===== config.mk =====
export PLATFORM = asap7
export DESIGN_NAME = dps_enc_27
export DESIGN_NICKNAME = d
export VERILOG_FILES = /design/src/rtl/dps_enc_27_pkg.sv /design/src/rtl/dps_enc_27_weight_rom.sv /design/src/rtl/dps_enc_27.sv
export SDC_FILE = /design/constraint.sdc
export NUM_CORES = 1
export LEC_CHECK = 0
export BUFFER_PORTS_ARGS = -buffer_cell BUFx2_ASAP7_75t_R
export CAP_MARGIN = 20
export CORE_MARGIN = 2
export CORE_UTILIZATION = 60
export CORNER = BC
export CTS_BUF_LIST = BUFx8_ASAP7_75t_R
export DETAILED_ROUTE_END_ITERATION = 6
export GPL_ROUTABILITY_DRIVEN = 0
export PLACE_DENSITY = 0.81
export SLEW_MARGIN = 10
export SYNTH_ARGS = -nofsm -noshare
export SYNTH_HDL_FRONTEND = slang
export SYNTH_SLANG_ARGS = --single-unit
export TNS_END_PERCENT = 5

===== constraint.sdc =====
# times in ps, capacitances in fF
create_clock -name clk -period 480 [get_ports clk]
set_clock_uncertainty 5 [all_clocks]
set_input_delay 72 -clock clk [delete_from_list [all_inputs] [get_ports clk]]
set_output_delay 72 -clock clk [all_outputs]
set_load 5 [all_outputs]

===== src/rtl/dps_enc_27_pkg.sv =====
// rtl/dps_enc_27_pkg.sv - FNS weight constants, data width and encoder state type
package dps_enc_27_pkg;

  localparam int unsigned FNS01 = 1,     FNS02 = 1,     FNS03 = 2,     FNS04 = 3;
  localparam int unsigned FNS05 = 5,     FNS06 = 8,     FNS07 = 13,    FNS08 = 21;
  localparam int unsigned FNS09 = 34,    FNS10 = 55,    FNS11 = 89,    FNS12 = 144;
  localparam int unsigned FNS13 = 233,   FNS14 = 377,   FNS15 = 610,   FNS16 = 987;
  localparam int unsigned FNS17 = 1597,  FNS18 = 2584,  FNS19 = 4181,  FNS20 = 6765;
  localparam int unsigned FNS21 = 10946, FNS22 = 17711, FNS23 = 28657, FNS24 = 46368;
  localparam int unsigned FNS25 = 75025, FNS26 = 121393, FNS27 = 196418;

  // Bit 25 carries a doubled weight; shared with the decoder side.
  localparam int unsigned FNSW25 = 2 * FNS26;

  // Sum of all weights is 635621, which fits in 20 bits.
  localparam int DBLEN27 = 20;

  typedef enum logic [1:0] {
    IDLE = 2'd0,
    RUN  = 2'd1,
    DONE = 2'd2
  } enc_state_t;

endpackage


===== src/rtl/dps_enc_27_weight_rom.sv =====
// rtl/dps_enc_27_weight_rom.sv - combinational 27-entry FNS weight table
module fns_weight_rom_27
  import dps_enc_27_pkg::*;
#(
  parameter int DW = DBLEN27
) (
  input  logic [4:0]    idx,
  output logic [DW-1:0] weight
);

  always_comb begin
    weight = '0;
    case (idx)
      5'd0:  weight = DW'(FNS01);
      5'd1:  weight = DW'(FNS02);
      5'd2:  weight = DW'(FNS03);
      5'd3:  weight = DW'(FNS04);
      5'd4:  weight = DW'(FNS05);
      5'd5:  weight = DW'(FNS06);
      5'd6:  weight = DW'(FNS07);
      5'd7:  weight = DW'(FNS08);
      5'd8:  weight = DW'(FNS09);
      5'd9:  weight = DW'(FNS10);
      5'd10: weight = DW'(FNS11);
      5'd11: weight = DW'(FNS12);
      5'd12: weight = DW'(FNS13);
      5'd13: weight = DW'(FNS14);
      5'd14: weight = DW'(FNS15);
      5'd15: weight = DW'(FNS16);
      5'd16: weight = DW'(FNS17);
      5'd17: weight = DW'(FNS18);
      5'd18: weight = DW'(FNS19);
      5'd19: weight = DW'(FNS20);
      5'd20: weight = DW'(FNS21);
      5'd21: weight = DW'(FNS22);
      5'd22: weight = DW'(FNS23);
      5'd23: weight = DW'(FNS24);
      5'd24: weight = DW'(FNS25);
      5'd25: weight = DW'(FNSW25);
      5'd26: weight = DW'(FNS27);
      default: weight = '0;
    endcase
  end

endmodule


===== src/rtl/dps_enc_27.sv =====
// rtl/dps_enc_27.sv - greedy MSB-first FNS encoder, one code bit per cycle
module dps_enc_27
  import dps_enc_27_pkg::*;
#(
  parameter int DW = DBLEN27
) (
  input  logic          clk,
  input  logic          rst,
  input  logic          in_valid,
  output logic          in_ready,
  input  logic [DW-1:0] datain,
  output logic          out_valid,
  input  logic          out_ready,
  output logic [26:0]   codeout,
  output logic          err
);

  enc_state_t    state, state_n;
  logic [4:0]    idx, idx_n;
  logic [DW-1:0] rem, rem_n;
  logic [26:0]   code, code_n;
  logic [26:0]   codeout_n;
  logic          err_n;
  logic [DW-1:0] weight;

  fns_weight_rom_27 #(.DW(DW)) u_rom (
    .idx    (idx),
    .weight (weight)
  );

  always_comb begin
    state_n   = state;
    idx_n     = idx;
    rem_n     = rem;
    code_n    = code;
    codeout_n = codeout;
    err_n     = err;
    case (state)
      IDLE: begin
        if (in_valid && in_ready) begin
          rem_n   = datain;
          idx_n   = 5'd26;
          code_n  = '0;
          state_n = RUN;
        end
      end
      RUN: begin
        if (rem >= weight) begin
          code_n = code | (27'd1 << idx);
          rem_n  = rem - weight;
        end
        // Publish the result on the last bit so outputs are registered on entry to DONE.
        if (idx == 5'd0) begin
          state_n   = DONE;
          codeout_n = code_n;
          err_n     = (rem_n != '0);
        end else begin
          idx_n = idx - 5'd1;
        end
      end
      DONE: begin
        if (out_ready) state_n = IDLE;
      end
      default: state_n = IDLE;
    endcase
  end

  always_ff @(posedge clk) begin
    if (rst) begin
      state     <= IDLE;
      idx       <= '0;
      rem       <= '0;
      code      <= '0;
      codeout   <= '0;
      err       <= 1'b0;
      out_valid <= 1'b0;
      in_ready  <= 1'b1;
    end else begin
      state     <= state_n;
      idx       <= idx_n;
      rem       <= rem_n;
      code      <= code_n;
      codeout   <= codeout_n;
      err       <= err_n;
      out_valid <= (state_n == DONE);
      in_ready  <= (state_n == IDLE);
    end
  end

endmodule


===== asap7_excerpts/config.mk =====
# From asap7/config.mk (excerpt)
# The design's config.mk overrides what is set with ?=.
export DONT_USE_CELLS          = *x1p*_ASAP7* *xp*_ASAP7*
export DONT_USE_CELLS          += SDF* ICG*
export PLACE_DENSITY ?= 0.60
export MIN_ROUTING_LAYER       ?= M2
export MIN_CLK_ROUTING_LAYER   ?= M4
export MAX_ROUTING_LAYER       ?= M7

===== asap7_excerpts/tech.lef =====
# From asap7/lef/asap7_tech_1x_201209.lef (excerpt)
LAYER M1
  TYPE ROUTING ;
  DIRECTION VERTICAL ;
  PITCH 0.036 ;
  WIDTH 0.018 ;
END M1
LAYER M2
  TYPE ROUTING ;
  DIRECTION HORIZONTAL ;
  WIDTH 0.018 ;
  PITCH 0.045 0.036 ;
END M2
LAYER M3
  TYPE ROUTING ;
  DIRECTION VERTICAL ;
  PITCH 0.036 ;
  WIDTH 0.018 ;
END M3
LAYER M4
  TYPE ROUTING ;
  DIRECTION HORIZONTAL ;
  PITCH 0.048 ;
  WIDTH 0.024 ;
END M4
LAYER M5
  TYPE ROUTING ;
  DIRECTION VERTICAL ;
  PITCH 0.048 ;
  WIDTH 0.024 ;
END M5
LAYER M6
  TYPE ROUTING ;
  DIRECTION HORIZONTAL ;
  PITCH 0.064 ;
  WIDTH 0.032 ;
END M6
LAYER M7
  TYPE ROUTING ;
  DIRECTION VERTICAL ;
  PITCH 0.064 ;
  WIDTH 0.032 ;
  TYPE ROUTING ;
  DIRECTION VERTICAL ;
END M7
# From asap7/lef/asap7sc7p5t_28_R_1x_220121a.lef (excerpt)
SITE asap7sc7p5t
  CLASS CORE ;
  SIZE 0.054 BY 0.270 ;
END asap7sc7p5t

===== asap7_excerpts/setRC.tcl =====
# From asap7/setRC.tcl (excerpt)
# kohm/um and fF/um, for estimates until the routed wires are extracted.
set_layer_rc -layer M2 -resistance 4.62311E-02 -capacitance 1.84542E-01
set_layer_rc -layer M3 -resistance 3.63251E-02 -capacitance 1.53955E-01
set_layer_rc -layer M4 -resistance 2.03083E-02 -capacitance 1.89434E-01
set_layer_rc -layer M5 -resistance 1.93005E-02 -capacitance 1.71593E-01
set_layer_rc -layer M6 -resistance 1.18619E-02 -capacitance 1.76146E-01
set_layer_rc -layer M7 -resistance 1.25311E-02 -capacitance 1.47030E-01
set_wire_rc -signal -resistance 3.23151E-02 -capacitance 1.73323E-01
set_wire_rc -clock -resistance 5.13971E-02 -capacitance 1.44549E-01

===== asap7_excerpts/cells.lib =====
/* An excerpt, not the whole library; the values are those that the flow read. It holds, for a
   selection of cell families, the type with the most instances after synthesis. Some cells of the
   worst setup path after synthesis are included. Delay tables are given for some arcs of that path.
   Further tables are examples, with their first few index points only. All files have the units and
   conditions of the first. Other cells, attributes and tables are omitted. */
/* asap7/lib/NLDM/asap7sc7p5t_AO_RVT_FF_nldm_211120.lib.gz */
library (asap7sc7p5t_AO_RVT_FF_nldm_211120) {
  delay_model : table_lookup;
  capacitive_load_unit (1,ff);
  leakage_power_unit : "1pW";
  time_unit : "1ps";
  voltage_unit : "1V";
  nom_temperature : 0;
  nom_voltage : 0.77;
  operating_conditions (PVT_0P77V_0C) {
    process : 1;
    temperature : 0;
    voltage : 0.77;
  }
  cell (AO21x1_ASAP7_75t_R) {
    area : 0.08748;
    leakage_power () {
      value : 82.0151;
    }
    pin (Y) {
      direction : output;
      function : "(A1 * A2) + (B)";
      max_capacitance : 46.08;
    }
    pin (A1) {
      direction : input;
      capacitance : 0.620008;
      rise_capacitance : 0.620008;
      fall_capacitance : 0.611597;
    }
    pin (A2) {
      direction : input;
      capacitance : 0.634173;
      rise_capacitance : 0.634173;
      fall_capacitance : 0.634001;
    }
    pin (B) {
      direction : input;
      capacitance : 0.634463;
      rise_capacitance : 0.626818;
      fall_capacitance : 0.634463;
    }
  }
}
/* asap7/lib/NLDM/asap7sc7p5t_INVBUF_RVT_FF_nldm_220122.lib.gz */
library (asap7sc7p5t_INVBUF_RVT_FF_nldm_211120) {
  cell (INVx1_ASAP7_75t_R) {
    area : 0.04374;
    leakage_power () {
      value : 32.6162;
    }
    pin (Y) {
      direction : output;
      function : "!A";
      max_capacitance : 46.08;
    }
    pin (A) {
      direction : input;
      capacitance : 0.683716;
      rise_capacitance : 0.683678;
      fall_capacitance : 0.683716;
    }
  }
}
/* asap7/lib/NLDM/asap7sc7p5t_OA_RVT_FF_nldm_211120.lib.gz */
library (asap7sc7p5t_OA_RVT_FF_nldm_211120) {
  lu_table_template (delay_template_7x7_x1) {
    variable_1 : input_net_transition;
    variable_2 : total_output_net_capacitance;
  }
  cell (OA211x2_ASAP7_75t_R) {
    area : 0.11664;
    pin (Y) {
      direction : output;
      function : "(A1 * B * C) + (A2 * B * C)";
      max_capacitance : 92.16;
      timing () {
        related_pin : "A2";
        timing_sense : positive_unate;
        timing_type : combinational;
        cell_fall (delay_template_7x7_x1) {
          index_1 ("5, 10, 20, 40, 80, 160, 320");
          index_2 ("1.44, 2.88, 5.76, 11.52, 23.04, 46.08, 92.16");
          values ( \
            "22.2619, 25.0591, 29.6048, 37.3094, 51.3001, 78.3218, 131.979", \
            "23.5575, 26.3436, 30.8953, 38.6125, 52.609, 79.6357, 133.335", \
            "26.6167, 29.4031, 33.9049, 41.622, 55.6125, 82.6471, 136.315", \
            "32.2548, 35.0184, 39.5436, 47.3294, 61.2242, 88.2751, 141.917", \
            "40.6716, 43.6046, 48.3554, 56.2732, 70.4795, 97.5142, 151.143", \
            "52.8442, 56.0481, 61.1071, 69.2472, 83.2346, 110.642, 164.012", \
            "70.808, 74.3536, 79.8881, 88.4913, 102.952, 129.892, 183.625" \
          );
        }
      }
    }
    pin (A1) {
      direction : input;
      capacitance : 0.541166;
      rise_capacitance : 0.536639;
      fall_capacitance : 0.541166;
    }
    pin (A2) {
      direction : input;
      capacitance : 0.570419;
      rise_capacitance : 0.570067;
      fall_capacitance : 0.570419;
    }
    pin (B) {
      direction : input;
      capacitance : 0.437017;
      rise_capacitance : 0.437017;
      fall_capacitance : 0.430291;
    }
    pin (C) {
      direction : input;
      capacitance : 0.447261;
      rise_capacitance : 0.447261;
      fall_capacitance : 0.439142;
    }
  }
  cell (OA21x2_ASAP7_75t_R) {
    area : 0.10206;
    leakage_power () {
      value : 118.393;
    }
    pin (Y) {
      direction : output;
      function : "(A1 * B) + (A2 * B)";
      max_capacitance : 92.16;
    }
    pin (A1) {
      direction : input;
      capacitance : 0.618357;
      rise_capacitance : 0.61012;
      fall_capacitance : 0.618357;
    }
    pin (A2) {
      direction : input;
      capacitance : 0.64849;
      rise_capacitance : 0.64849;
      fall_capacitance : 0.648421;
    }
    pin (B) {
      direction : input;
      capacitance : 0.636321;
      rise_capacitance : 0.636321;
      fall_capacitance : 0.629252;
    }
  }
}
/* asap7/lib/NLDM/asap7sc7p5t_SIMPLE_RVT_FF_nldm_211120.lib.gz */
library (asap7sc7p5t_SIMPLE_RVT_FF_nldm_250407) {
  lu_table_template (delay_template_7x7) {
    variable_1 : input_net_transition;
    variable_2 : total_output_net_capacitance;
  }
  power_lut_template (power_template_7x7) {
    variable_1 : input_transition_time;
    variable_2 : total_output_net_capacitance;
  }
  cell (AND2x2_ASAP7_75t_R) {
    area : 0.08748;
    cell_leakage_power : 91.3895;
    leakage_power () {
      value : 91.3895;
    }
    pin (Y) {
      direction : output;
      function : "(A * B)";
      max_capacitance : 92.16;
      internal_power () {
        related_pin : "B";
        rise_power (power_template_7x7) {
          index_1 ("5, 10");
          index_2 ("1.44, 2.88");
          values ( \
            "0.577474, 0.596758", \
            "0.568742, 0.585598" \
          );
        }
      }
    }
    pin (A) {
      direction : input;
      capacitance : 0.565527;
      rise_capacitance : 0.565527;
      fall_capacitance : 0.554236;
    }
    pin (B) {
      direction : input;
      capacitance : 0.577011;
      rise_capacitance : 0.576139;
      fall_capacitance : 0.577011;
    }
  }
  cell (OR5x1_ASAP7_75t_R) {
    area : 0.11664;
    pin (Y) {
      direction : output;
      function : "(A) + (B) + (C) + (D) + (E)";
      max_capacitance : 46.08;
      timing () {
        related_pin : "E";
        timing_sense : positive_unate;
        timing_type : combinational;
        cell_fall (delay_template_7x7) {
          index_1 ("5, 10, 20, 40, 80, 160, 320");
          index_2 ("0.72, 1.44, 2.88, 5.76, 11.52, 23.04, 46.08");
          values ( \
            "31.5083, 34.6834, 39.835, 48.3359, 63.0679, 90.3514, 143.77", \
            "32.3439, 35.5111, 40.6736, 49.1681, 63.9006, 91.1815, 144.6", \
            "33.7983, 36.968, 42.1233, 50.6051, 65.3382, 92.6386, 146.06", \
            "36.176, 39.3605, 44.5211, 53.0345, 67.7755, 95.0875, 148.482", \
            "39.1863, 42.4702, 47.7857, 56.4203, 71.3412, 98.781, 152.188", \
            "43.464, 46.8916, 52.3713, 61.2829, 76.4368, 104.05, 157.606", \
            "50.9656, 54.6716, 60.5459, 69.905, 85.5438, 113.487, 167.243" \
          );
        }
      }
    }
    pin (A) {
      direction : input;
      capacitance : 0.56734;
      rise_capacitance : 0.56734;
      fall_capacitance : 0.565436;
    }
    pin (B) {
      direction : input;
      capacitance : 0.522478;
      rise_capacitance : 0.511084;
      fall_capacitance : 0.522478;
    }
    pin (C) {
      direction : input;
      capacitance : 0.520474;
      rise_capacitance : 0.508527;
      fall_capacitance : 0.520474;
    }
    pin (D) {
      direction : input;
      capacitance : 0.52088;
      rise_capacitance : 0.508005;
      fall_capacitance : 0.52088;
    }
    pin (E) {
      direction : input;
      capacitance : 0.561649;
      rise_capacitance : 0.547954;
      fall_capacitance : 0.561649;
    }
  }
}
/* asap7/lib/NLDM/asap7sc7p5t_SEQ_RVT_FF_nldm_220123.lib */
library (asap7sc7p5t_SEQ_RVT_FF_nldm_220123) {
  lu_table_template (delay_template_7x7) {
    variable_1 : input_net_transition;
    variable_2 : total_output_net_capacitance;
  }
  power_lut_template (passive_power_template_7x1) {
    variable_1 : input_transition_time;
  }
  cell (DFFHQNx1_ASAP7_75t_R) {
    area : 0.2916;
    leakage_power () {
      value : 150.698;
    }
    pin (QN) {
      direction : output;
      function : "IQN";
      max_capacitance : 46.08;
      timing () {
        related_pin : "CLK";
        timing_sense : non_unate;
        timing_type : rising_edge;
        cell_fall (delay_template_7x7) {
          index_1 ("5, 10, 20, 40, 80, 160, 320");
          index_2 ("0.72, 1.44, 2.88, 5.76, 11.52, 23.04, 46.08");
          values ( \
            "32.221, 35.789, 41.5655, 50.4255, 65.2031, 92.4605, 145.878", \
            "33.746, 37.3171, 43.095, 51.954, 66.7169, 93.9906, 147.409", \
            "36.461, 40.0331, 45.8049, 54.6668, 69.46, 96.7046, 150.123", \
            "40.3932, 43.9543, 49.7248, 58.5865, 73.3693, 100.627, 154.045", \
            "45.564, 49.1282, 54.8955, 63.7651, 78.5317, 105.809, 159.231", \
            "52.3004, 55.8437, 61.6145, 70.4879, 85.2735, 112.537, 165.966", \
            "60.604, 64.1543, 69.9242, 78.7897, 93.5819, 120.861, 174.31" \
          );
        }
      }
    }
    pin (CLK) {
      direction : input;
      capacitance : 0.52201;
      rise_capacitance : 0.517449;
      fall_capacitance : 0.52201;
      internal_power () {
        when : "(!D * !QN)";
        fall_power (passive_power_template_7x1) {
          index_1 ("5, 10");
          values ( \
            "0.729938, 0.724046" \
          );
        }
      }
    }
    pin (D) {
      direction : input;
      capacitance : 0.62135;
      rise_capacitance : 0.62135;
      fall_capacitance : 0.619256;
    }
    ff (IQN,IQNN) {
      clocked_on : "CLK";
      next_state : "!D";
    }
  }
}

Use of the excerpt's cells after synthesis
{"cell_type": "DFFHQNx1", "count": 101, "area_um2": 29.452}
{"cell_type": "INVx1", "count": 79, "area_um2": 3.455}
{"cell_type": "AND2x2", "count": 63, "area_um2": 5.511}
{"cell_type": "OA21x2", "count": 43, "area_um2": 4.389}
{"cell_type": "AO21x1", "count": 42, "area_um2": 3.674}
{"cell_type": "OA211x2", "count": 36, "area_um2": 4.199}
{"cell_type": "OR5x1", "count": 8, "area_um2": 0.933}
{"cell_type": "types not in the excerpt (35)", "count": 352, "area_um2": 41.086}
{"cell_type": "total", "count": 724, "area_um2": 92.700}

Cell delays on the worst setup path before layout
Ideal clock, no wire load.
{"block": "synth_path_start", "path_kind": "register to register", "launch_clock_arrival_ps": 0.0}
{"cell_type": "DFFHQNx1", "arc": "CLK->QN", "edge_in_out": "rise->fall", "in_slew_ps": 0.0, "load_cap_fF": 1.30, "arc_delay_ps": 33.6, "out_arrival_ps": 33.6}
{"cell_type": "INVx1", "arc": "A->Y", "edge_in_out": "fall->rise", "in_slew_ps": 16.4, "load_cap_fF": 2.53, "arc_delay_ps": 13.8, "out_arrival_ps": 47.4}
{"cell_type": "AND2x2", "arc": "B->Y", "edge_in_out": "rise->rise", "in_slew_ps": 18.7, "load_cap_fF": 1.65, "arc_delay_ps": 18.7, "out_arrival_ps": 66.1}
{"cell_type": "FAx1", "arc": "CI->CON", "edge_in_out": "rise->fall", "in_slew_ps": 9.4, "load_cap_fF": 2.25, "arc_delay_ps": 18.7, "out_arrival_ps": 84.7}
{"cell_type": "MAJx2", "arc": "B->Y", "edge_in_out": "fall->fall", "in_slew_ps": 33.3, "load_cap_fF": 1.79, "arc_delay_ps": 29.0, "out_arrival_ps": 113.8}
{"cell_type": "OA211x2", "arc": "A2->Y", "edge_in_out": "fall->fall", "in_slew_ps": 10.1, "load_cap_fF": 3.55, "arc_delay_ps": 27.4, "out_arrival_ps": 141.2}
{"cell_type": "OA21x2", "arc": "A1->Y", "edge_in_out": "fall->fall", "in_slew_ps": 16.5, "load_cap_fF": 3.72, "arc_delay_ps": 23.2, "out_arrival_ps": 164.3}
{"cell_type": "OR5x1", "arc": "E->Y", "edge_in_out": "fall->fall", "in_slew_ps": 13.7, "load_cap_fF": 0.55, "arc_delay_ps": 32.1, "out_arrival_ps": 196.5}
{"cell_type": "OA31x2", "arc": "B1->Y", "edge_in_out": "fall->fall", "in_slew_ps": 10.5, "load_cap_fF": 0.56, "arc_delay_ps": 19.2, "out_arrival_ps": 215.7}
{"cell_type": "OR5x1", "arc": "E->Y", "edge_in_out": "fall->fall", "in_slew_ps": 7.4, "load_cap_fF": 0.52, "arc_delay_ps": 31.0, "out_arrival_ps": 246.7}
{"cell_type": "OR5x1", "arc": "C->Y", "edge_in_out": "fall->fall", "in_slew_ps": 10.2, "load_cap_fF": 0.56, "arc_delay_ps": 30.0, "out_arrival_ps": 276.7}
{"cell_type": "OR5x1", "arc": "E->Y", "edge_in_out": "fall->fall", "in_slew_ps": 10.5, "load_cap_fF": 0.65, "arc_delay_ps": 32.1, "out_arrival_ps": 308.8}
{"cell_type": "OA21x2", "arc": "A2->Y", "edge_in_out": "fall->fall", "in_slew_ps": 10.9, "load_cap_fF": 0.62, "arc_delay_ps": 17.2, "out_arrival_ps": 326.0}
{"block": "synth_path_end", "arrival_time_ps": 326.0, "required_ps": 468.0, "slack_ps": 142.0}

==> out/results.tsv <==
metric	value	unit
avgSynthCellArea	0.128	um^2
ir_drop	8.32	mV
ys_async_sr_fraction	0	%
ys_seq_elements	101	
grt_pass1_wl	3.08	mm
fin_nets	776	
h-tree-depth	3	
clock_latency	43	ps
worstPathRequired	516	ps
crit_type	register to register	
antenna_cells	0	
finalWirelength	1.94	mm
grt_start_max_net_pins	36	
drtIter0Drc	254	
power.density	27600	mW/mm^2
dpl-instance-area	96.3	um^2
via_count	6944	
power.leakage	62.9	nW
vias_per_cell	8.22	
hold_start	code[9]$_SDFFE_PP0P_	
ys.flop_type	DFFHQNx1	
stdcell_area	98.5	um^2
synthCells	724	
final.period_utilization	76.3	%
cap_violations	0	
start_kind	register	
r2r_end	err$_SDFFE_PP0P_	
maxSlewViolCount	0	
p_comb_share	71.8	%
first_global_vias	6221	
clk_path_buf_depth	2	
cell_internal_pwr	1.56	mW
p_clk_share	7.7	%
synth-seq-area-share	31.8	%
hold_viol	0	
core-area	150	um^2
crit_fanout	24	
cts_tree	built	
portBuffers	53	
reg2reg_depth	12	
tns	0	ps
design_power_total	2.72	mW
rows	45	
hpwl	1.45	mm
hold_depth	1	
synth_cell_type_count	42	
firstDrtPassIters	6	
p_seq_share	20.6	%
cts_sinks	101	
cts_root_buf	BUFx8	
tightest_slew	198	ps
die_h	16.4	um
post-cts-setup-buffers	0	
gr-total-overflow	0	
crit_path_end_kind	register	
ctsHoldBuffers	0	
setup_viol	0	
period_needed	366	ps
initial_core_util	61.7	%
yosys_warnings	1	
worst_hold_path_type	register to register	
die_x	16.4	um
clkTransAtPathRegs	15	ps
drc	0	
critPathArrivalTime	402	ps
p_sw_share	42.6	%
numCtsBuffers	9	
postRouteAntennaNets	0	
cts_resized	0	
status	complete, no violations	
drive_gt1_share	38.7	%
track_usage	8.73	%
wire_per_inst	2.29	um
rsz0062_at_grt	no	
io_pins	54	
syn2layout_area_growth	6.31	%
switchingPower	1.16	mW
die_area	270	um^2
worstReg2RegStart	u_rom.weight[0]$_DFF_P_	
synthesis.nets	749	
r2r_slack	114	ps
synthesis.area	92.7	um^2
maxSlewHeadroom	38.2	%
max_freq	2730	MHz
holdPathEnd	code[9]$_SDFFE_PP0P_	
## metal layers
| layer | up-vias | GRT usage [%] | part of all wire [%] | wire length [um] |
|---|---|---|---|---|
| M5 | 0 | 1.90 | 2.6 | 51 |
| M4 | 51 | 2.15 | 10 | 193 |
| M1 | 2629 | - | - | - |
| M2 | 3798 | 20.6 | 39 | 752 |
| M6 | 0 | 0 | 0 | 0 |
| M7 | - | 0 | 0 | 0 |
| M3 | 466 | 17.5 | 48 | 938 |
## how the worst max path moves through the flow
stage                                 start               end  cells past startpoint
detailed placement  u_rom.weight[0]$_DFF_P_  err$_SDFFE_PP0P_                     12
global route        u_rom.weight[0]$_DFF_P_  err$_SDFFE_PP0P_                     12
CTS                 u_rom.weight[0]$_DFF_P_  err$_SDFFE_PP0P_                     12
finish              u_rom.weight[0]$_DFF_P_  err$_SDFFE_PP0P_                     12
floorplan           u_rom.weight[0]$_DFF_P_  err$_SDFFE_PP0P_                     12
global placement    u_rom.weight[0]$_DFF_P_  err$_SDFFE_PP0P_                     12
## sequential cells by signal, summed over array words and instances (netlist names)
name and count:
state 1, in_ready 1, rem 20, u_rom.weight 18, idx 5, codeout 27
code 27, out_valid 1, err 1
## synthesized netlist by cell type (26+ instances only)
| cell type | n | share of area (%) |
|---|---|---|
| AND2x2 | 63 | 5.9 |
| AND3x1 | 26 | 2.5 |
| AO21x1 | 42 | 4.0 |
| BUFx2 | 34 | 2.7 |
| DFFHQNx1 | 101 | 32 |
| INVx1 | 79 | 3.7 |
| NAND2x1 | 40 | 3.8 |
| NOR2x1 | 28 | 2.6 |
| OA211x2 | 36 | 4.5 |
| OA21x2 | 43 | 4.7 |
| OR3x1 | 29 | 2.7 |
| XNOR2x2 | 31 | 5.4 |
## worst max-delay path: stages, from the launching register on
cell	delay, ps
DFFHQNx1	38
INVx1	15
AND2x2	19
FAx1	20
MAJx2	30
OA211x2	28
OA21x2	24
OR3x2	53
AND2x2	30
XNOR2x2	19
OR5x1	32
OR5x1	32
OA21x2	18
## logic make-up after synthesis
group	share of synthesized area, %
flops	31.8
fa+ha+maj	0.928
buf+inv	7.16
simple gates	21.9
compound gates	31.2
xor+xnor	7.00
## cell type report
class	instances	area, um^2
multi-input combinational	504	56.6
fill	759	51.7
sequential	101	29.5
timing repair buffer	56	4.13
inverter	79	3.46
tap	90	2.62
clock buffer	9	1.57
clock inverter	6	0.700
## power by group through the flow
| stage | clock [mW] | combinational (mW) | sequential (mW) |
|---|---|---|---|
| floorplan | 0 | 1.81 | 0.544 |
| global placement | 0 | 1.91 | 0.567 |
| detailed placement | 0 | 1.93 | 0.568 |
| CTS | 0.208 | 1.94 | 0.557 |
| global route | 0.217 | 2.02 | 0.564 |
| finish | 0.208 | 1.95 | 0.559 |
## cell usage in the layout, fill, tap and decap left out, drive strengths merged, types with 26 or more instances in the layout
master,n
DFFHQN,101
INV,84
BUF,65
AND2,63
OA21,43
AO21,42
NAND2,40
OA211,36
XNOR2,36
OR3,30
NOR2,28
AND3,26
## per-stage QoR
stage | utilization (%) | hold WS [ps] | std cells | worst slack, ps
3_5_place_dp | 64.1 | 30.9 | 830 | 112
5_1_grt | 65.6 | 32.0 | 845 | 104
3_3_place_gp | 64.1 | 30.2 | 830 | 118
2_1_floorplan | - | 29.3 | 724 | 142
4_1_cts | 65.6 | 31.1 | 845 | 112
6_report | 65.6 | 30.8 | 845 | 114
Note: power is estimated with default switching activity, not from simulation.
